Note: the PDK is modified. The flow below ran on IHP SG13G2 with a modified .lib file, in which the cells' delays, pin capacitances and power were randomly rescaled. The results are therefore not those of the original IHP SG13G2. The other PDK files (.lef, .gds, wire RC) are unchanged.

[config.mk]
export PLATFORM = ihp-sg13g2
export DESIGN_NAME = matmul_controller
export DESIGN_NICKNAME = d
export VERILOG_FILES = /design/src/rtl/matmul_controller.sv
export SDC_FILE = /design/constraint.sdc
export NUM_CORES = 1
export LEC_CHECK = 0
export ABC_AREA = 0
export BUFFER_PORTS_ARGS = -buffer_cell sg13g2_buf_4
export CAP_MARGIN = 20
export CORE_UTILIZATION = 40
export CTS_CLUSTER_SIZE = 8
export DETAILED_ROUTE_END_ITERATION = 8
export GPL_ROUTABILITY_DRIVEN = 0
export LIB_FILES = /design/modified/sg13g2_stdcell_typ_1p20V_25C.lib
export PLACE_DENSITY = 0.62
export SETUP_SLACK_MARGIN = 0.15
export SKIP_LAST_GASP = 1
export SYNTH_ARGS = -nofsm -noshare
export SYNTH_HDL_FRONTEND = slang
export SYNTH_SLANG_ARGS = --single-unit
export TNS_END_PERCENT = 50
[constraint.sdc]
create_clock -name clk -period 4.45 [get_ports clk]
set_clock_uncertainty 0.05 [all_clocks]
set_input_delay 0.2225 -clock clk [delete_from_list [all_inputs] [get_ports clk]]
set_output_delay 0.2225 -clock clk [all_outputs]
set_load 0.02 [all_outputs]
[src/rtl/matmul_controller.sv]
// matmul_controller
//   Streams two 3x3 byte matrices A and B (row-major, A first) into external
//   memories, then computes C = A x B, one result element at a time, and
//   hands the elements out row-major over a valid/ready port.
//
// Ports
//   clk, rst          clock; asynchronous active-high reset
//   start             begin a new job (honoured only in IDLE)
//   in_valid/in_data  input byte stream; in_ready high while loading
//   mem_addr          element address 0..8 shared by both memories
//   mem_wdata         write data to both memories
//   a_we, b_we        write enables for the A / B memories
//   mem_re            read enable: memories capture their 72-bit images
//   a_data, b_data    memory images, element n at bits [8n+7:8n]
//   out_valid/out_data/out_ready  result handshake; out_data is C[i][j]
//   busy              high in every state except IDLE
//   done              one-cycle pulse after the last result is accepted
module matmul_controller #(
  parameter int ACC_W = 18
) (
  input  logic             clk,
  input  logic             rst,
  input  logic             start,
  input  logic             in_valid,
  input  logic [7:0]       in_data,
  output logic             in_ready,
  output logic [3:0]       mem_addr,
  output logic [7:0]       mem_wdata,
  output logic             a_we,
  output logic             b_we,
  output logic             mem_re,
  input  logic [71:0]      a_data,
  input  logic [71:0]      b_data,
  output logic             out_valid,
  output logic [ACC_W-1:0] out_data,
  input  logic             out_ready,
  output logic             busy,
  output logic             done
);

  typedef enum logic [2:0] {
    ST_IDLE,
    ST_LOAD_A,
    ST_LOAD_B,
    ST_FETCH,
    ST_WAIT,
    ST_COMPUTE,
    ST_OUTPUT
  } state_t;

  state_t           state;
  state_t           state_next;
  logic [3:0]       n;
  logic [1:0]       i;
  logic [1:0]       j;
  logic [1:0]       k;
  logic [ACC_W-1:0] acc;
  logic             done_r;

  logic             loading;
  logic             accept;
  logic             last_elem;
  logic [3:0]       a_idx;
  logic [3:0]       b_idx;
  logic [7:0]       a_elem;
  logic [7:0]       b_elem;
  logic [15:0]      prod;

  // Operand selection: A[3i+k] and B[3k+j]; product forced to 0 outside
  // COMPUTE so the memory images are only consumed there.
  always_comb begin
    a_idx  = {1'b0, i, 1'b0} + {2'b00, i} + {2'b00, k};
    b_idx  = {1'b0, k, 1'b0} + {2'b00, k} + {2'b00, j};
    a_elem = '0;
    b_elem = '0;
    if (state == ST_COMPUTE) begin
      a_elem = a_data[{a_idx, 3'b000} +: 8];
      b_elem = b_data[{b_idx, 3'b000} +: 8];
    end
    prod = a_elem * b_elem;
  end

  always_comb begin
    loading   = (state == ST_LOAD_A) || (state == ST_LOAD_B);
    accept    = in_valid && loading;
    last_elem = (i == 2'd2) && (j == 2'd2);

    in_ready  = loading;
    a_we      = in_valid && (state == ST_LOAD_A);
    b_we      = in_valid && (state == ST_LOAD_B);
    mem_addr  = n;
    mem_wdata = loading ? in_data : '0;
    mem_re    = (state == ST_FETCH);
    out_valid = (state == ST_OUTPUT);
    out_data  = out_valid ? acc : '0;
    busy      = (state != ST_IDLE);
    done      = done_r;

    state_next = state;
    case (state)
      ST_IDLE:    if (start) state_next = ST_LOAD_A;
      ST_LOAD_A:  if (accept && n == 4'd8) state_next = ST_LOAD_B;
      ST_LOAD_B:  if (accept && n == 4'd8) state_next = ST_FETCH;
      ST_FETCH:   state_next = ST_WAIT;
      ST_WAIT:    state_next = ST_COMPUTE;
      ST_COMPUTE: if (k == 2'd2) state_next = ST_OUTPUT;
      ST_OUTPUT:  if (out_ready) state_next = last_elem ? ST_IDLE : ST_COMPUTE;
      default:    state_next = ST_IDLE;
    endcase
  end

  always_ff @(posedge clk or posedge rst) begin
    if (rst) begin
      state  <= ST_IDLE;
      n      <= '0;
      i      <= '0;
      j      <= '0;
      k      <= '0;
      acc    <= '0;
      done_r <= 1'b0;
    end else begin
      state  <= state_next;
      done_r <= (state == ST_OUTPUT) && out_ready && last_elem;
      case (state)
        ST_IDLE: begin
          if (start) n <= '0;
        end
        ST_LOAD_A, ST_LOAD_B: begin
          if (accept) n <= (n == 4'd8) ? 4'd0 : n + 4'd1;
        end
        ST_WAIT: begin
          // Entry into the first COMPUTE: result (0,0), accumulator cleared.
          i   <= '0;
          j   <= '0;
          k   <= '0;
          acc <= '0;
        end
        ST_COMPUTE: begin
          acc <= acc + ACC_W'(prod);
          k   <= (k == 2'd2) ? 2'd0 : k + 2'd1;
        end
        ST_OUTPUT: begin
          if (out_ready) begin
            acc <= '0;
            k   <= '0;
            if (j == 2'd2) begin
              j <= '0;
              i <= last_elem ? 2'd0 : i + 2'd1;
            end else begin
              j <= j + 2'd1;
            end
          end
        end
        default: ;
      endcase
    end
  end

endmodule
[ihp-sg13g2_excerpts/config.mk]
# Some lines of ihp-sg13g2/config.mk
# A value set with ?= is a default, which the design's own settings replace.
export DONT_USE_CELLS += \
sg13g2_lgcp_1 \
sg13g2_sighold \
sg13g2_slgcp_1 \
sg13g2_dfrbp_2
export MIN_ROUTING_LAYER    ?= Metal2
export MAX_ROUTING_LAYER    ?= Metal5
[ihp-sg13g2_excerpts/tech.lef]
# Some lines of ihp-sg13g2/lef/sg13g2_tech.lef
LAYER Metal2
  TYPE ROUTING ;
  DIRECTION VERTICAL ;
  PITCH 0.48 ;
  WIDTH 0.20 ;
END Metal2
LAYER Metal3
  TYPE ROUTING ;
  DIRECTION HORIZONTAL ;
  PITCH 0.42 ;
  WIDTH 0.20 ;
END Metal3
LAYER Metal4
  TYPE ROUTING ;
  DIRECTION VERTICAL ;
  PITCH 0.48 ;
  WIDTH 0.20 ;
END Metal4
LAYER Metal5
  TYPE ROUTING ;
  DIRECTION HORIZONTAL ;
  PITCH 0.42 ;
  WIDTH 0.20 ;
END Metal5
# Some lines of ihp-sg13g2/lef/sg13g2_stdcell.lef
SITE CoreSite
  CLASS CORE ;
  SIZE 0.48 BY 3.78 ;
END CoreSite
[ihp-sg13g2_excerpts/setRC.tcl]
# Some lines of ihp-sg13g2/setRC.tcl
# Resistance in kohm and capacitance in pF, per um of wire. Final timing uses extracted values instead.
set_layer_rc -layer Metal2 -resistance 2.53519E-03 -capacitance 1.69121E-04
set_layer_rc -layer Metal3 -resistance 1.54329E-03 -capacitance 1.82832E-04
set_layer_rc -layer Metal4 -resistance 6.31424E-04 -capacitance 1.66454E-04
set_layer_rc -layer Metal5 -resistance 6.84051E-04 -capacitance 8.57431E-05
set_wire_rc -signal -resistance 2.07259E-03 -capacitance 1.73072E-04
set_wire_rc -clock -resistance 2.48603E-03 -capacitance 1.44812E-04
[ihp-sg13g2_excerpts/modified/cells.lib]
/* Modified .lib (not the original IHP SG13G2 values) */
/* Excerpt of the modified library that the flow read. Cells: for some kinds of gate, the type with
   the most instances after synthesis (run 1). It also covers part of the worst setup path after
   layout (run 1). Delay tables are given for some arcs of that path, cut to the rows and columns
   near its slews and loads. Where several tables fit an arc's edges, the slowest sets its delay;
   tables that set no delay on this path are left out. Further tables are examples, with their first
   few index points only. Everything else is left out. */
/* /design/modified/sg13g2_stdcell_typ_1p20V_25C.lib (modified) */
library (sg13g2_stdcell_typ_1p20V_25C) {
  delay_model : table_lookup;
  capacitive_load_unit (1,pf);
  leakage_power_unit : "1pW";
  time_unit : "1ns";
  voltage_unit : "1V";
  nom_voltage : 1.2;
  power_lut_template (POWER_7x7ds1) {
    variable_1 : input_transition_time;
    variable_2 : total_output_net_capacitance;
  }
  lu_table_template (TIMING_DELAY_7x7ds1) {
    variable_1 : input_net_transition;
    variable_2 : total_output_net_capacitance;
  }
  power_lut_template (passive_POWER_7x1ds1) {
    variable_1 : input_transition_time;
  }
  cell (sg13g2_a21oi_1) {
    area : 9.072;
    cell_leakage_power : 137.372;
    pin (Y) {
      direction : "output";
      function : "!((A1*A2)+B1)";
      max_capacitance : 0.3;
    }
    pin (A1) {
      direction : "input";
      capacitance : 0.00316462;
    }
    pin (A2) {
      direction : "input";
      capacitance : 0.00320196;
    }
    pin (B1) {
      direction : "input";
      capacitance : 0.0030222;
    }
  }
  cell (sg13g2_a22oi_1) {
    area : 10.8486;
    pin (Y) {
      direction : "output";
      function : "!((A1*A2)+(B1*B2))";
      max_capacitance : 0.3;
      timing () {
        related_pin : "B2";
        timing_sense : negative_unate;
        timing_type : combinational;
        when : "(A1 * !A2)";
        cell_rise (TIMING_DELAY_7x7ds1) {
          index_1 ("0.0186, 0.0966");
          index_2 ("0.001, 0.0234");
          values ( \
            "0.0537645, 0.199421", \
            "0.0843901, 0.238318" \
          );
        }
      }
    }
    pin (A1) {
      direction : "input";
      capacitance : 0.00325879;
    }
    pin (A2) {
      direction : "input";
      capacitance : 0.00325047;
    }
    pin (B1) {
      direction : "input";
      capacitance : 0.00318976;
    }
    pin (B2) {
      direction : "input";
      capacitance : 0.00316616;
    }
  }
  cell (sg13g2_and2_1) {
    area : 9.072;
    cell_leakage_power : 154.123;
    pin (X) {
      direction : "output";
      function : "(A*B)";
      max_capacitance : 0.3;
    }
    pin (A) {
      direction : "input";
      capacitance : 0.00249171;
    }
    pin (B) {
      direction : "input";
      capacitance : 0.0024854;
    }
  }
  cell (sg13g2_and2_2) {
    area : 10.8864;
    pin (X) {
      direction : "output";
      function : "(A*B)";
      max_capacitance : 0.6;
      timing () {
        related_pin : "B";
        timing_sense : positive_unate;
        timing_type : combinational;
        cell_fall (TIMING_DELAY_7x7ds1) {
          index_1 ("0.0966, 0.174, 0.3294");
          index_2 ("0.001, 0.0468");
          values ( \
            "0.135834, 0.213829", \
            "0.169253, 0.249666", \
            "0.218924, 0.304312" \
          );
        }
      }
    }
    pin (A) {
      direction : "input";
      capacitance : 0.00248787;
    }
    pin (B) {
      direction : "input";
      capacitance : 0.00250216;
    }
  }
  cell (sg13g2_buf_1) {
    area : 7.2576;
    cell_leakage_power : 156.65;
    pin (X) {
      direction : "output";
      function : "A";
      max_capacitance : 0.3;
    }
    pin (A) {
      direction : "input";
      capacitance : 0.00194652;
    }
  }
  cell (sg13g2_buf_2) {
    area : 9.072;
    pin (X) {
      direction : "output";
      function : "A";
      max_capacitance : 0.6;
      timing () {
        related_pin : "A";
        timing_sense : positive_unate;
        timing_type : combinational;
        cell_rise (TIMING_DELAY_7x7ds1) {
          index_1 ("0.0186, 0.0966");
          index_2 ("0.001, 0.0468");
          values ( \
            "0.0454153, 0.102224", \
            "0.0757418, 0.133426" \
          );
        }
      }
    }
    pin (A) {
      direction : "input";
      capacitance : 0.00225256;
    }
  }
  cell (sg13g2_dfrbpq_1) {
    area : 48.9888;
    cell_leakage_power : 867.877;
    pin (Q) {
      direction : "output";
      function : "IQ";
      max_capacitance : 0.3;
    }
    pin (CLK) {
      direction : "input";
      capacitance : 0.00238192;
      internal_power () {
        rise_power (passive_POWER_7x1ds1) {
          index_1 ("0.0186, 0.0966, 0.174");
          values ( \
            "0.00563387, 0.00543685, 0.00545032" \
          );
        }
      }
    }
    pin (D) {
      direction : "input";
      capacitance : 0.00122087;
    }
    pin (RESET_B) {
      direction : "input";
      capacitance : 0.00437453;
    }
    ff (IQ,IQN) {
      clear : "RESET_B'";
      clocked_on : "CLK";
      next_state : "D";
    }
  }
  cell (sg13g2_dfrbpq_2) {
    area : 50.8032;
    pin (Q) {
      direction : "output";
      function : "IQ";
      max_capacitance : 0.6;
      timing () {
        related_pin : "CLK";
        timing_sense : non_unate;
        timing_type : rising_edge;
        cell_rise (TIMING_DELAY_7x7ds1) {
          index_1 ("0.0186, 0.0966");
          index_2 ("0.001, 0.0468");
          values ( \
            "0.229446, 0.327766", \
            "0.280888, 0.379195" \
          );
        }
      }
    }
    pin (CLK) {
      direction : "input";
      capacitance : 0.00238999;
    }
    pin (D) {
      direction : "input";
      capacitance : 0.00122402;
    }
    pin (RESET_B) {
      direction : "input";
      capacitance : 0.00441242;
    }
    ff (IQ,IQN) {
      clear : "RESET_B'";
      clocked_on : "CLK";
      next_state : "D";
    }
  }
  cell (sg13g2_inv_1) {
    area : 5.4432;
    cell_leakage_power : 127.266;
    pin (Y) {
      direction : "output";
      function : "!(A)";
      max_capacitance : 0.3;
      timing () {
        related_pin : "A";
        timing_sense : negative_unate;
        timing_type : combinational;
        cell_fall (TIMING_DELAY_7x7ds1) {
          index_1 ("0.0186, 0.0966, 0.174");
          index_2 ("0.001, 0.0234");
          values ( \
            "0.0274396, 0.0995645", \
            "0.0547642, 0.162633", \
            "0.0695614, 0.209615" \
          );
        }
      }
    }
    pin (A) {
      direction : "input";
      capacitance : 0.0026954;
    }
  }
  cell (sg13g2_mux2_1) {
    area : 18.144;
    cell_leakage_power : 394.142;
    pin (X) {
      direction : "output";
      function : "(!S*A0)+(S*A1)";
      max_capacitance : 0.3;
      timing () {
        related_pin : "A0";
        timing_sense : positive_unate;
        timing_type : combinational;
        cell_rise (TIMING_DELAY_7x7ds1) {
          index_1 ("0.0186, 0.0966");
          index_2 ("0.001, 0.0234");
          values ( \
            "0.101091, 0.191455", \
            "0.146533, 0.237323" \
          );
        }
      }
    }
    pin (A0) {
      direction : "input";
      capacitance : 0.00241908;
    }
    pin (A1) {
      direction : "input";
      capacitance : 0.00250961;
    }
    pin (S) {
      direction : "input";
      capacitance : 0.00439377;
    }
  }
  cell (sg13g2_nand2_1) {
    area : 7.2576;
    cell_leakage_power : 119.431;
    pin (Y) {
      direction : "output";
      function : "!(A*B)";
      max_capacitance : 0.3;
      timing () {
        related_pin : "A";
        timing_sense : negative_unate;
        timing_type : combinational;
        cell_rise (TIMING_DELAY_7x7ds1) {
          index_1 ("0.0186, 0.0966");
          index_2 ("0.001, 0.0234, 0.039");
          values ( \
            "0.0297606, 0.113787, 0.170426", \
            "0.0572543, 0.169662, 0.228321" \
          );
        }
      }
    }
    pin (A) {
      direction : "input";
      capacitance : 0.00245304;
    }
    pin (B) {
      direction : "input";
      capacitance : 0.0025314;
    }
  }
  cell (sg13g2_nor2_1) {
    area : 7.2576;
    cell_leakage_power : 94.5328;
    pin (Y) {
      direction : "output";
      function : "!(A+B)";
      max_capacitance : 0.3;
    }
    pin (A) {
      direction : "input";
      capacitance : 0.00228051;
    }
    pin (B) {
      direction : "input";
      capacitance : 0.00218929;
    }
  }
  cell (sg13g2_nor2_2) {
    area : 10.8864;
    pin (Y) {
      direction : "output";
      function : "!(A+B)";
      max_capacitance : 0.3;
      timing () {
        related_pin : "B";
        timing_sense : negative_unate;
        timing_type : combinational;
        cell_fall (TIMING_DELAY_7x7ds1) {
          index_1 ("0.0186, 0.0966");
          index_2 ("0.001, 0.0234");
          values ( \
            "0.0288454, 0.0695112", \
            "0.0564046, 0.127093" \
          );
        }
      }
    }
    pin (A) {
      direction : "input";
      capacitance : 0.00435249;
    }
    pin (B) {
      direction : "input";
      capacitance : 0.00420324;
    }
  }
  cell (sg13g2_o21ai_1) {
    area : 9.072;
    cell_leakage_power : 122.841;
    pin (Y) {
      direction : "output";
      function : "!((A1+A2)*B1)";
      max_capacitance : 0.3;
      timing () {
        related_pin : "B1";
        timing_sense : negative_unate;
        timing_type : combinational;
        when : "(!A1 * A2)";
        cell_fall (TIMING_DELAY_7x7ds1) {
          index_1 ("0.174, 0.3294");
          index_2 ("0.001, 0.0234");
          values ( \
            "0.0598622, 0.190712", \
            "0.0734194, 0.240678" \
          );
        }
      }
      internal_power () {
        related_pin : "B1";
        rise_power (POWER_7x7ds1) {
          index_1 ("0.0186, 0.0966, 0.174");
          index_2 ("0.001, 0.0234, 0.039");
          values ( \
            "0.00126008, 0.0016422, 0.00163653", \
            "0.00114597, 0.00146658, 0.00149558", \
            "0.00125629, 0.00135895, 0.00146041" \
          );
        }
      }
    }
    pin (A1) {
      direction : "input";
      capacitance : 0.00364127;
    }
    pin (A2) {
      direction : "input";
      capacitance : 0.00360785;
    }
    pin (B1) {
      direction : "input";
      capacitance : 0.0034664;
    }
  }
  cell (sg13g2_or2_1) {
    area : 9.072;
    cell_leakage_power : 238.982;
    pin (X) {
      direction : "output";
      function : "(A+B)";
      max_capacitance : 0.3;
      timing () {
        related_pin : "A";
        timing_sense : positive_unate;
        timing_type : combinational;
        cell_rise (TIMING_DELAY_7x7ds1) {
          index_1 ("0.174, 0.3294");
          index_2 ("0.001, 0.0234");
          values ( \
            "0.166846, 0.262507", \
            "0.216107, 0.31446" \
          );
        }
      }
    }
    pin (A) {
      direction : "input";
      capacitance : 0.00222187;
    }
    pin (B) {
      direction : "input";
      capacitance : 0.00206741;
    }
  }
  cell (sg13g2_xnor2_1) {
    area : 14.5152;
    cell_leakage_power : 338.895;
    pin (Y) {
      direction : "output";
      function : "!(A^B)";
      max_capacitance : 0.3;
      internal_power () {
        related_pin : "B";
        rise_power (POWER_7x7ds1) {
          index_1 ("0.0186, 0.0966");
          index_2 ("0.001, 0.0234");
          values ( \
            "0.00501144, 0.00499061", \
            "0.00479901, 0.00489833" \
          );
        }
      }
    }
    pin (A) {
      direction : "input";
      capacitance : 0.00494718;
    }
    pin (B) {
      direction : "input";
      capacitance : 0.00447771;
    }
  }
  cell (sg13g2_xor2_1) {
    area : 14.5152;
    pin (X) {
      direction : "output";
      function : "(A^B)";
      max_capacitance : 0.3;
      timing () {
        related_pin : "A";
        timing_sense : positive_unate;
        timing_type : combinational;
        when : "!B";
        cell_fall (TIMING_DELAY_7x7ds1) {
          index_1 ("0.0186, 0.0966");
          index_2 ("0.001, 0.0234, 0.039");
          values ( \
            "0.0788912, 0.134271, 0.166144", \
            "0.104924, 0.161216, 0.193247" \
          );
        }
      }
    }
    pin (A) {
      direction : "input";
      capacitance : 0.00505584;
    }
    pin (B) {
      direction : "input";
      capacitance : 0.00451934;
    }
  }
}
(results with the modified .lib)
# The excerpt's cells in the synthesized netlist (run 1)
# cell_type count total_area_um2
set synth_cells_by_type {}
lappend synth_cells_by_type {o21ai_1 132 1197.5}
lappend synth_cells_by_type {nand2_1 131 950.7}
lappend synth_cells_by_type {nor2_1 93 675.0}
lappend synth_cells_by_type {a21oi_1 81 734.8}
lappend synth_cells_by_type {xnor2_1 74 1074.1}
lappend synth_cells_by_type {and2_1 72 653.2}
lappend synth_cells_by_type {inv_1 68 370.1}
lappend synth_cells_by_type {buf_1 65 471.7}
lappend synth_cells_by_type {mux2_1 54 979.8}
lappend synth_cells_by_type {a22oi_1 49 531.6}
lappend synth_cells_by_type {buf_2 36 326.6}
lappend synth_cells_by_type {xor2_1 35 508.0}
lappend synth_cells_by_type {dfrbpq_1 32 1567.6}
lappend synth_cells_by_type {or2_1 30 272.2}
lappend synth_cells_by_type {nor2_2 5 54.4}
lappend synth_cells_by_type {{other types (23)} 418 4964.2}
lappend synth_cells_by_type {total 1375 15331.6}

# Cell delays on the worst setup path of the routed design (run 1)
# Extracted parasitics: loads include the wires, and delays are computed at the effective capacitance, not at the whole load.
dict set report layout_launch {
  path_kind {reg2reg}
  launch_clock_arrival_ns 0.1297
}
# cell_type pins edge_in_out input_wire_delay_ns in_slew_ns fanout load_cap_pF cell_delay_ns t_out_ns
set layout_arcs {}
lappend layout_arcs {dfrbpq_2 {CLK -> Q} {rise -> rise} 0.0000 0.0212 5 0.0239 0.2802 0.4099}
lappend layout_arcs {buf_2 {A -> X} {rise -> rise} 0.0005 0.0826 6 0.0337 0.1110 0.5213}
lappend layout_arcs {inv_1 {A -> Y} {rise -> fall} 0.0003 0.0638 3 0.0102 0.0812 0.6027}
lappend layout_arcs {buf_1 {A -> X} {fall -> fall} 0.0000 0.0617 2 0.0102 0.0760 0.6788}
lappend layout_arcs {buf_1 {A -> X} {fall -> fall} 0.0001 0.0333 3 0.0154 0.0765 0.7553}
lappend layout_arcs {a21o_1 {A2 -> X} {fall -> fall} 0.0001 0.0455 1 0.0047 0.1343 0.8897}
lappend layout_arcs {a221oi_1 {B2 -> Y} {fall -> rise} 0.0000 0.0349 1 0.0076 0.1891 1.0788}
lappend layout_arcs {o21ai_1 {B1 -> Y} {rise -> fall} 0.0001 0.1746 2 0.0129 0.1296 1.2085}
lappend layout_arcs {and2_2 {B -> X} {fall -> fall} 0.0002 0.1058 5 0.0264 0.1829 1.3917}
lappend layout_arcs {buf_1 {A -> X} {fall -> fall} 0.0007 0.0667 1 0.0064 0.0700 1.4624}
lappend layout_arcs {a221oi_1 {B2 -> Y} {fall -> rise} 0.0001 0.0246 2 0.0085 0.1939 1.6564}
lappend layout_arcs {or2_1 {A -> X} {rise -> rise} 0.0000 0.1925 2 0.0094 0.2088 1.8652}
lappend layout_arcs {{[... 39 more ...]} -- -- -- -- -- -- -- --}
lappend layout_arcs {buf_1 {A -> X} {rise -> rise} 0.0003 0.0283 1 0.0041 0.0510 4.7609}
lappend layout_arcs {buf_2 {A -> X} {rise -> rise} 0.0000 0.0217 1 0.0100 0.0577 4.8187}
lappend layout_arcs {buf_2 {A -> X} {rise -> rise} 0.0002 0.0254 1 0.0063 0.0547 4.8735}
lappend layout_arcs {buf_2 {A -> X} {rise -> rise} 0.0001 0.0202 1 0.0099 0.0570 4.9306}
lappend layout_arcs {buf_1 {A -> X} {rise -> rise} 0.0002 0.0252 1 0.0043 0.0504 4.9813}
lappend layout_arcs {buf_2 {A -> X} {rise -> rise} 0.0000 0.0221 1 0.0081 0.0556 5.0369}
lappend layout_arcs {buf_2 {A -> X} {rise -> rise} 0.0001 0.0227 1 0.0057 0.0529 5.0898}
lappend layout_arcs {buf_2 {A -> X} {rise -> rise} 0.0001 0.0192 1 0.0104 0.0573 5.1472}
lappend layout_arcs {nor2_2 {B -> Y} {rise -> fall} 0.0002 0.0260 1 0.0058 0.0407 5.1880}
lappend layout_arcs {xor2_1 {A -> X} {fall -> fall} 0.0000 0.0344 1 0.0101 0.1066 5.2947}
lappend layout_arcs {a22oi_1 {B2 -> Y} {fall -> rise} 0.0002 0.0754 1 0.0048 0.1019 5.3968}
lappend layout_arcs {inv_1 {A -> Y} {rise -> fall} 0.0000 0.1000 1 0.0023 0.0617 5.4585}
dict set report layout_path_end {
  t_arrival_ns 5.4585
  t_required_ns 4.3664
  path_slack_ns -1.0922
}

(results with the modified .lib)
==> results of run 1 <==
[layout make-up]
type,count,area (µm²),share of cell area
Clock buffer,9,212,0.00894
Inverter,73,410,0.0173
Multi-Input combinational cell,1141,12400,0.521
Timing Repair Buffer,982,9170,0.386
Sequential cell,32,1580,0.0664
[placed cells by master, fill, tap and decap left out, types with 2 or more instances in the layout]
cell	netlist	final
or4_1	2	2
a21o_1	59	59
buf_1	65	599
dfrbpq_2	0	5
dfrbpq_1	32	27
inv_1	68	68
nor2b_1	30	26
a221oi_1	72	72
mux2_2	0	5
buf_8	6	24
nor3_1	35	26
nor2b_2	5	9
inv_2	4	4
a21oi_2	5	15
nor4_2	2	6
or3_1	11	11
nand4_1	20	20
and2_2	0	5
mux2_1	54	49
nand2b_1	49	49
nor2_1	93	83
o21ai_1	132	132
buf_4	22	201
nor2_2	5	15
and3_1	17	17
nand2_1	131	121
xnor2_1	74	74
xor2_1	35	35
and4_1	4	4
nor4_1	6	2
nand3_1	40	40
buf_2	36	166
a22oi_1	49	49
a21oi_1	81	71
nor3_2	5	14
nand2_2	5	15
nand3b_1	17	17
and2_1	72	67
or2_1	30	30
[timing repair]
action                     4_1_cts  5_1_grt
pin swaps                       97       73
setup buffers                  211       39
gates resized for setup         84       76
setup endpoints to repair        7       10
[stage by stage]
step	hold WS, ns	util	setup TNS (ns)	cells
final	0.200	0.630	-4.53	2237
after detailed placement	0.348	0.557	-1.82	1978
after floorplan	0.262	-	-0.145	1375
after CTS	0.192	0.615	-1.85	2198
after global routing	0.195	0.630	-7.48	2237
after global placement	0.336	0.557	-1.30	1978
[worst max-delay path, delay by kind of cell, from the launching register on]
family	cells	cell delay, ns
flops	1	0.28
mux	1	0.22
simple gates	6	0.93
compound gates	7	1.01
xor+xnor	1	0.11
buf+inv	47	2.78
[per-layer routing]
metal,wire length (µm),share of wire
Metal5,78,0.0014
Metal4,5800,0.10
Metal3,22500,0.40
Metal2,27800,0.49
[state kept, by name, summed over array words and instances, names as in the netlist]
name and flops:
acc 18, mem_addr 4, state 3, i 2
j 2, k 2, done 1
[path summary, 6_finish.rpt]
kind	cells past startpoint	end	slack [ns]	from
max in group asynchronous	4	acc[6]	3.49	rst
min in group asynchronous	2	acc[15]	0.50	rst
min	2	mem_addr[2]	0.20	start
min reg2reg	2	acc[6]	0.37	acc[6]
max reg2reg	62	acc[7]	-1.09	i[1]
max	62	acc[7]	-1.09	i[1]
[logic make-up (layout without fill, tap and decap cells)]
family | count (synthesis) | count (layout) | share of synthesized area
DFF | 32 | 32 | 0.102
and+or+nand+nor | 580 | 580 | 0.339
muxes | 54 | 54 | 0.0639
buffers and inverters | 202 | 1064 | 0.109
AOI/OAI and AO/OA | 398 | 398 | 0.282
xor gates and xnor gates | 109 | 109 | 0.103
[power breakdown]
part / switching, µW / total [µW] / internal, µW
sequential: 47.0 / 303 / 256
combinational: 2640 / 4020 / 1370
clock: 98.5 / 180 / 80.4
==> qor.csv, run 1 <==
stage;metric;value;unit
clock_tree;clk_latency;0.13;ns
clock_tree;cts_made_buffers;9;
grt;grt_usage;0.133;
power_and_ir_drop;power.leakage;1.55;µW
synth;yosysSeqAreaShare;0.102;
setup_path;worst_path_largest_cell_delay;0.28;ns
outcome;violations;negative setup slack;
sta;rsz0062_at_grt;yes;
floorplan;rows;51;
detailed_routing;route.vias.total;13400;
synth;yosysWarningCount;1;
synth;yosysMostFrequentCell;o21ai_1;
synth;yosys.area.top_type;dfrbpq_1;
synth;synth_top_area_frac;0.102;
sta;min_period_over_period;1.25;
clock_tree;h-tree-depth;3;
setup_path;cp_slowest_cell;dfrbpq_2;
synth;syn_area_per_cell;11.2;µm²
synth;ys.flop_type;dfrbpq_1;
floorplan;nWellTaps;0;
power_and_ir_drop;peakVddDrop;6.21;mV
grt;use_metal4;0.0205;
place;post-dp-hpwl;41900;µm
place;place_area;0.0210;mm²
setup_path;critPathMostFrequentCell;buf_2;
synth;netlist_instances;1375;
synth;syn-cell-area;0.0153;mm²
synth;syn-num-nets;1532;
sta;report.final.slew_viol_count;0;
sta;final_hold_viol_count;0;
synth;ys_top_cells_by_count;o21ai_1, nand2_1, nor2_1;
finish;final_nets;2396;
synth;yosys-top-cells-area;dfrbpq_1, o21ai_1, xnor2_1, a221oi_1, mux2_1;
grt;antenna_found_initial;0;
detailed_routing;routed_wl;56200;µm
detailed_routing;wire_per_inst;25.1;µm
outcome;status;finished with violations;
grt;overflow;0;
floorplan;start_util;0.407;
clock_tree;clk_path_buf_depth;2;
finish;syn_to_final_growth;54.8;%
grt;grt_pass1_wl;84900;µm
clock_tree;cts.sinks;32;
finish;drive_above_1_share;0.218;
sta;drv_fanout;0;
detailed_routing;drc;0;
flow_run;drv_cap;0;
clock_tree;cts_root_buf;buf_8;
sta;slew_headroom;0.815;
clock_tree;cts_hold_buffers;0;
finish;antenna-diode-count;0;
power_and_ir_drop;p_per_area;190;mW/mm²
detailed_routing;drt_iter0_drc;1154;
floorplan;core_area;0.0377;mm²
place;io_buffers;193;
grt;grt_max_degree;9;
min_path;hold_class;in -> reg;
detailed_routing;post_drt_via_cell_ratio;6.00;
power_and_ir_drop;power;4500;µW
grt;top_usage_layer;Metal2;
finish;nFillCells;2159;
detailed_routing;dr.pass1.iters;5;
place;pre_cts_ws;-0.585;ns
grt;grt_pass1_vias;12800;
sta;period_needed;5.54;ns
detailed_routing;ant_nets;0;
grt;grt_use_metal3;0.190;
floorplan;die_h;231;µm
floorplan;die_area;0.0533;mm²
setup_path;cp-start-kind;flip-flop;
floorplan;die_w;231;µm
sta;tightest_slew;0.463;ns
setup_path;endpoint_kind;flip-flop;
clock_tree;cts_tree;done;
sta;finalWorstSetupSlack;-1.09;ns
setup_path;cp.required;4.37;ns
sta;max_freq;180;MHz
synth;ys_types;38;
finish;finalInstanceArea;0.0237;mm²
setup_path;critPathKind;reg -> reg;
grt;metal2_usage;0.339;
sta;finalSetupViolCount;9;
synth;ys_seq_elements;32;
setup_path;crit_fanout;6;
setup_path;worstPathArrival;5.46;ns
clock_tree;path_clk_slew;0.02;ns
floorplan;io_pins;194;
(Power assumes the default switching activity.)
==> run 2: changes to the inputs <==
- PLACE_DENSITY: 0.62 -> 0.65
(results with the modified .lib)
==> run 2 against run 1 <==
The run still ends with negative setup slack unresolved; setup slack gained 0.12 ns; hold slack gained 0.00079 ns; sequential share of layout area is 0.19 points higher; global-route usage fell by 0.80 points; via count is 2.6% lower; non-clock buffer count decreased by 65; register-to-register slack improved by 0.12 ns; die area is the same; first-iteration DRC count decreased by 3.0%; clock power fell by 3%; cell count shrank 2.9%.
==> qor.csv, run 2 (synthesis gave the netlist of run 1 again) <==
stage;metric;value;unit;change
setup_path;crit_fanout;7;;+1
setup_path;worstPathArrival;5.34;ns;-0.12 ns
sta;min_period_over_period;1.22;;-0.0273
setup_path;cp-start-kind;flip-flop;;
grt;grt_max_degree;9;;unchanged
setup_path;critPathMostFrequentCell;buf_1;;
detailed_routing;route.vias.total;13100;;-2.6%
floorplan;nWellTaps;0;;unchanged
detailed_routing;metal2_length;26200;µm;-5.9%
clock_tree;h-tree-depth;3;;unchanged
detailed_routing;post_drt_via_cell_ratio;6.02;;+0.32%
setup_path;cp.required;4.37;ns;about the same
grt;antenna_found_initial;0;;unchanged
grt;grt_pass1_vias;12200;;-4.6%
flow_run;drv_cap;0;;unchanged
sta;slew_headroom;0.815;;about the same
clock_tree;cts_made_buffers;9;;unchanged
sta;period_needed;5.42;ns;-0.121 ns
sta;finalSetupViolCount;11;;+2
power_and_ir_drop;peakVddDrop;4.22;mV;-32%
clock_tree;clk_path_buf_depth;2;;unchanged
grt;top_usage_layer;Metal2;;
min_path;hold_class;in -> reg;;
detailed_routing;drt_iter0_drc;1119;;-3.0%
floorplan;core_area;0.0377;mm²;unchanged
finish;drive_above_1_share;0.205;;-0.0128
detailed_routing;wire_per_inst;24.7;µm;-1.7%
finish;syn_to_final_growth;50.1;%;
detailed_routing;ant_nets;0;;unchanged
floorplan;io_pins;194;;unchanged
finish;antenna-diode-count;0;;unchanged
sta;holdWs;0.200;ns;+0.000790 ns
clock_tree;cts_hold_buffers;0;;unchanged
sta;final_hold_viol_count;0;;unchanged
floorplan;die_w;231;µm;unchanged
place;io_buffers;193;;unchanged
finish;nFillCells;2213;;+2.5%
finish;finalInstanceArea;0.0230;mm²;-3.0%
setup_path;critPathKind;reg -> reg;;
place;place_area;0.0211;mm²;+0.46%
place;post-dp-hpwl;41400;µm;-1.2%
sta;drv_fanout;0;;unchanged
clock_tree;cts_root_buf;buf_8;;
finish;final_cell_mix;buf_1, buf_4, buf_2, o21ai_1, nand2_1;;
finish;regMostFlops;acc;;
grt;overflow;0;;unchanged
detailed_routing;drc;0;;unchanged
sta;report.final.slew_viol_count;0;;unchanged
floorplan;die_h;231;µm;unchanged
sta;rsz0062_at_grt;yes;;
finish;final_nets;2331;;-2.7%
setup_path;endpoint_kind;flip-flop;;
detailed_routing;routed_wl;53600;µm;-4.6%
outcome;status;finished with violations;;
clock_tree;cts_tree;done;;
finish;layout_commonest_cell;buf_1;;
clock_tree;path_clk_slew;0.02;ns;about the same
setup_path;cp_slowest_cell;or3_1;;
grt;grt_usage;0.125;;-0.00797
sta;finalWorstSetupSlack;-0.971;ns;+0.121 ns
finish;regArea;0.00157;mm²;-0.23%
grt;grt_pass1_wl;80100;µm;-5.7%
clock_tree;clk_latency;0.13;ns;about the same
detailed_routing;dr_wl_metal3;21800;µm;-3.1%
sta;tightest_slew;0.464;ns;+0.00145 ns
sta;max_freq;184;MHz;+2.2%
grt;use_metal4;0.0155;;-0.00496
floorplan;die_area;0.0533;mm²;unchanged
outcome;violations;negative setup slack;;
clock_tree;cts.sinks;32;;unchanged
setup_path;worst_path_largest_cell_delay;0.29;ns;about the same
floorplan;start_util;0.407;;unchanged
power_and_ir_drop;p_per_area;187;mW/mm²;-1.4%
finish;multiInputGateArea;0.0123;mm²;-0.35%
grt;grt_use_metal3;0.184;;-0.00550
finish;largest_reg_flops;18;;unchanged
floorplan;rows;51;;unchanged
detailed_routing;wl_metal4;5600;µm;-3.4%
power_and_ir_drop;power.leakage;1.60;µW;+3.4%
detailed_routing;dr.pass1.iters;5;;unchanged
grt;metal2_usage;0.315;;-0.0242
run 2: cell type report:
type | count | area share
timing repair buffer | 917 | 0.369
clock buffer | 9 | 0.00922
inverter | 73 | 0.0180
sequential | 32 | 0.0684
multi-input combinational | 1141 | 0.535
run 2: metrics by stage:
step	total power [µW]	worst slack (ns)	TNS, ns	cells	util
final	4300	-0.971	-7.45	2172	0.611
after global routing	4740	-1.24	-10.54	2172	0.611
after CTS	3960	-0.384	-1.76	2100	0.588
after detailed placement	3700	-0.660	-2.19	1991	0.560
after global placement	3620	-0.484	-1.50	1991	0.560
after floorplan	2500	-0.0574	-0.145	1375	-
run 2: path summary, 6_finish.rpt:
kind,start,endpoint,slack (ns),depth (start not counted)
hold / removal,start,mem_addr[2],0.20,2
max in group asynchronous,rst,acc[7],3.21,6
setup / recovery,j[1],acc[11],-0.97,47
hold reg to reg,acc[17],acc[17],0.37,2
setup reg to reg,j[1],acc[11],-0.97,47
min in group asynchronous,rst,acc[16],0.40,2
run 2: repair_timing:
| item | in CTS | in global routing |
|---|---|---|
| pin swaps | 48 | 80 |
| setup buffers | 100 | 72 |
| resized for setup | 29 | 83 |
| setup endpoints to repair | 7 | 11 |
run 2: per-layer routing:
| layer | part of all wire | up-vias |
|---|---|---|
| Metal2 | 0.49 | 5895 |
| Metal4 | 0.10 | 12 |
| Metal1 | - | 6416 |
| Metal3 | 0.41 | 756 |
| Metal5 | 0.0011 | - |
run 2: report_power, final:
group / switching, µW / internal, µW
combinational: 2550 / 1280
sequential: 44.3 / 256
clock: 92.4 / 80.3
total: 2690 / 1620
run 2: worst max-delay path: cells and delay by family, from the launching register on:
kind	cells	cell delay [ns]
buffers and inverters	26	1.63
AO/OA/AOI/OAI	10	1.35
AND/OR/NAND/NOR	6	1.02
multiplexers	3	0.68
XOR/XNOR	2	0.29
flip-flops	1	0.24
==> run 3: changes to the inputs <==
- PLACE_DENSITY: 0.65 -> 0.62
- clock period: 4.45 -> 5 ns (I/O delays scaled with it)
(results with the modified .lib)
==> run 3 against run 2 <==
The flow still finishes with violations (negative setup slack); first-iteration DRC count shrank 27%; clock power shrank 13%; power shrank 22%; largest power group unchanged.
==> qor.csv, run 3 (synthesis gave the netlist of run 1 again) <==
stage;metric;value;unit;change
setup_path;endpoint_kind;flip-flop;;
power_and_ir_drop;power.leakage;1.84;µW;+15%
clock_tree;cts.sinks;32;;unchanged
grt;grt_pass1_vias;11100;;-8.8%
finish;nFillCells;2368;;+7.0%
clock_tree;cts_tree;done;;
clock_tree;clk_path_buf_depth;2;;unchanged
min_path;hold_depth;2;;unchanged
setup_path;cp.depth;40;;-15%
setup_path;cp-start-kind;flip-flop;;
setup_path;cp_num_buf_inv;15;;-42%
flow_run;drv_cap;0;;unchanged
clock_tree;path_clk_slew;0.02;ns;about the same
detailed_routing;drc;0;;unchanged
finish;multiInputGateArea;0.0123;mm²;-0.32%
floorplan;rows;51;;unchanged
grt;overflow;0;;unchanged
setup_path;critPathMostFrequentCell;buf_2;;
clock_tree;cts_made_buffers;9;;unchanged
detailed_routing;dr.pass1.iters;5;;unchanged
finish;layout_commonest_cell;buf_1;;
detailed_routing;drt_iter0_drc;813;;-27%
finish;final_cell_mix;buf_1, buf_4, o21ai_1, nand2_1, nor2_1;;
grt;antenna_found_initial;0;;unchanged
clock_tree;cts_hold_buffers;0;;unchanged
setup_path;reg2reg_slack;-0.05;ns;+0.92 ns
sta;slew_headroom;0.819;;+0.00382
sta;min_period_over_period;1.01;;-0.208
detailed_routing;post_drt_via_cell_ratio;6.19;;+2.8%
finish;final_cells;1811;;-17%
power_and_ir_drop;peakVddDrop;5.96;mV;+41%
setup_path;path_delay_family;simple AND/OR/NAND/NOR gates;;
floorplan;die_area;0.0533;mm²;unchanged
power_and_ir_drop;power;3350;µW;-22%
finish;regArea;0.00157;mm²;+0.12%
power_and_ir_drop;switchingPower;2110;µW;-22%
setup_path;r2r.worst_path.cells;40;;-15%
sta;finalWorstSetupSlack;-0.0527;ns;+0.918 ns
detailed_routing;route.vias.total;11200;;-14%
detailed_routing;wire_per_inst;26.5;µm;+7.5%
place;post-dp-hpwl;39400;µm;-4.8%
grt;grt_pass1_wl;74600;µm;-6.9%
floorplan;start_util;0.407;;unchanged
power_and_ir_drop;seqPwrFrac;0.083;;+0.013
place;pre_cts_ws;-0.181;ns;+0.480 ns
clock_tree;cts_root_buf;buf_8;;
floorplan;io_pins;194;;unchanged
sta;tightest_slew;0.455;ns;-0.00958 ns
setup_path;cp.required;4.91;ns;+0.54 ns
sta;drv_fanout;0;;unchanged
outcome;status;finished with violations;;
clock_tree;h-tree-depth;3;;unchanged
min_path;hp-start;start;;
setup_path;rr_endpoint;acc[17];;
outcome;violations;negative setup slack;;
grt;grt_max_degree;9;;unchanged
min_path;hold_class;in -> reg;;
detailed_routing;ant_nets;0;;unchanged
sta;report.final.slew_viol_count;0;;unchanged
finish;antenna-diode-count;0;;unchanged
place;io_buffers;193;;unchanged
place;dp_cells;1683;;-15%
setup_path;crit_fanout;8;;+1
sta;period_needed;5.05;ns;-0.368 ns
sta;final_hold_viol_count;0;;unchanged
clock_tree;clk_latency;0.14;ns;about the same
sta;rsz0062_at_grt;yes;;
power_and_ir_drop;comb_power_share;0.872;;-0.018
detailed_routing;routed_wl;48100;µm;-10%
finish;largest_reg_flops;18;;unchanged
grt;grt_usage;0.117;;-0.00783
setup_path;worstPathArrival;4.97;ns;-0.37 ns
finish;regMostFlops;acc;;
finish;drive_above_1_share;0.199;;-0.00554
min_path;hold_end;mem_addr[2];;
setup_path;critPathKind;reg -> reg;;
floorplan;die_h;231;µm;unchanged
sta;tns;-0.105;ns;+7.35 ns
power_and_ir_drop;intPower;1240;µW;-23%
setup_path;reg2reg_from;j[0];;
finish;final_nets;1970;;-15%
setup_path;worst_path_largest_cell_delay;0.29;ns;about the same
power_and_ir_drop;p_per_area;166;mW/mm²;-11%
setup_path;cp_slowest_cell;dfrbpq_2;;
floorplan;die_w;231;µm;unchanged
floorplan;nWellTaps;0;;unchanged
sta;finalSetupViolCount;4;;-7
power_and_ir_drop;switching_share;0.629;;+0.00470
floorplan;core_area;0.0377;mm²;unchanged
power_and_ir_drop;clkPwrFrac;0.045;;+0.005
finish;syn_to_final_growth;31.2;%;
sta;max_freq;198;MHz;+7.3%
[run 3: changes by cell type in the layout (fill, tap and decap cells not counted), sizes merged]
cell  before  now
buf      926  565
[run 3: worst reg2reg max path: cells and delay by family (launching register included)]
| kind | cells | stage delay (ns) |
|---|---|---|
| flip-flops | 1 | 0.29 |
| buffers and inverters | 15 | 1.26 |
| AO/OA/AOI/OAI | 13 | 1.36 |
| AND/OR/NAND/NOR | 11 | 1.65 |
| multiplexers | 1 | 0.28 |
[run 3: repair_timing]
| action | 4_1_cts | 5_1_grt |
|---|---|---|
| gates resized for setup | 67 | 20 |
| endpoints found under the setup margin | 3 | 5 |
| pin swaps | 68 | 36 |
| setup buffers | 97 | 22 |
[run 3: routing by layer]
layer,part of all wire,wire (µm),track usage,up-vias
Metal1,-,-,-,5705
Metal2,0.52,24900,0.298,5067
Metal3,0.42,20200,0.175,430
Metal4,0.059,2850,0.00748,7
Metal5,0.0015,70,0.000579,-
[run 3: how the worst max path moves through the flow]
| stage | slack [ns] | from | endpoint |
|---|---|---|---|
| after global placement | -0.15 | k[1] | acc[17] |
| after CTS | 0.15 | j[1] | acc[17] |
| after floorplan | 0.48 | j[1] | acc[17] |
| final | -0.05 | j[0] | acc[17] |
| after detailed placement | -0.18 | k[1] | acc[17] |
| after global routing | -0.44 | k[0] | acc[14] |
[run 3: final cells by class]
cell class / count / share of cell area
clock buffers: 9 / 0.0106
repair buffers: 556 / 0.280
flip-flops and latches: 32 / 0.0783
inverters: 73 / 0.0209
multi-input cells: 1141 / 0.610
[run 3: metrics by stage]
| stage | utilization | hold slack [ns] | instance area, µm² |
|---|---|---|---|
| after floorplan | - | 0.289 | 15300 |
| after global placement | 0.496 | 0.363 | 18700 |
| after detailed placement | 0.496 | 0.367 | 18700 |
| after CTS | 0.528 | 0.220 | 19900 |
| after global routing | 0.534 | 0.220 | 20100 |
| final | 0.534 | 0.233 | 20100 |
[run 3: power by group through the flow]
stage                     clock network, µW  registers [µW]  logic (µW)
after floorplan                           0             250        1970
after global placement                    0             277        2650
after detailed placement                  0             278        2690
after CTS                               156             277        2830
after global routing                    166             284        3290
final                                   152             278        2920
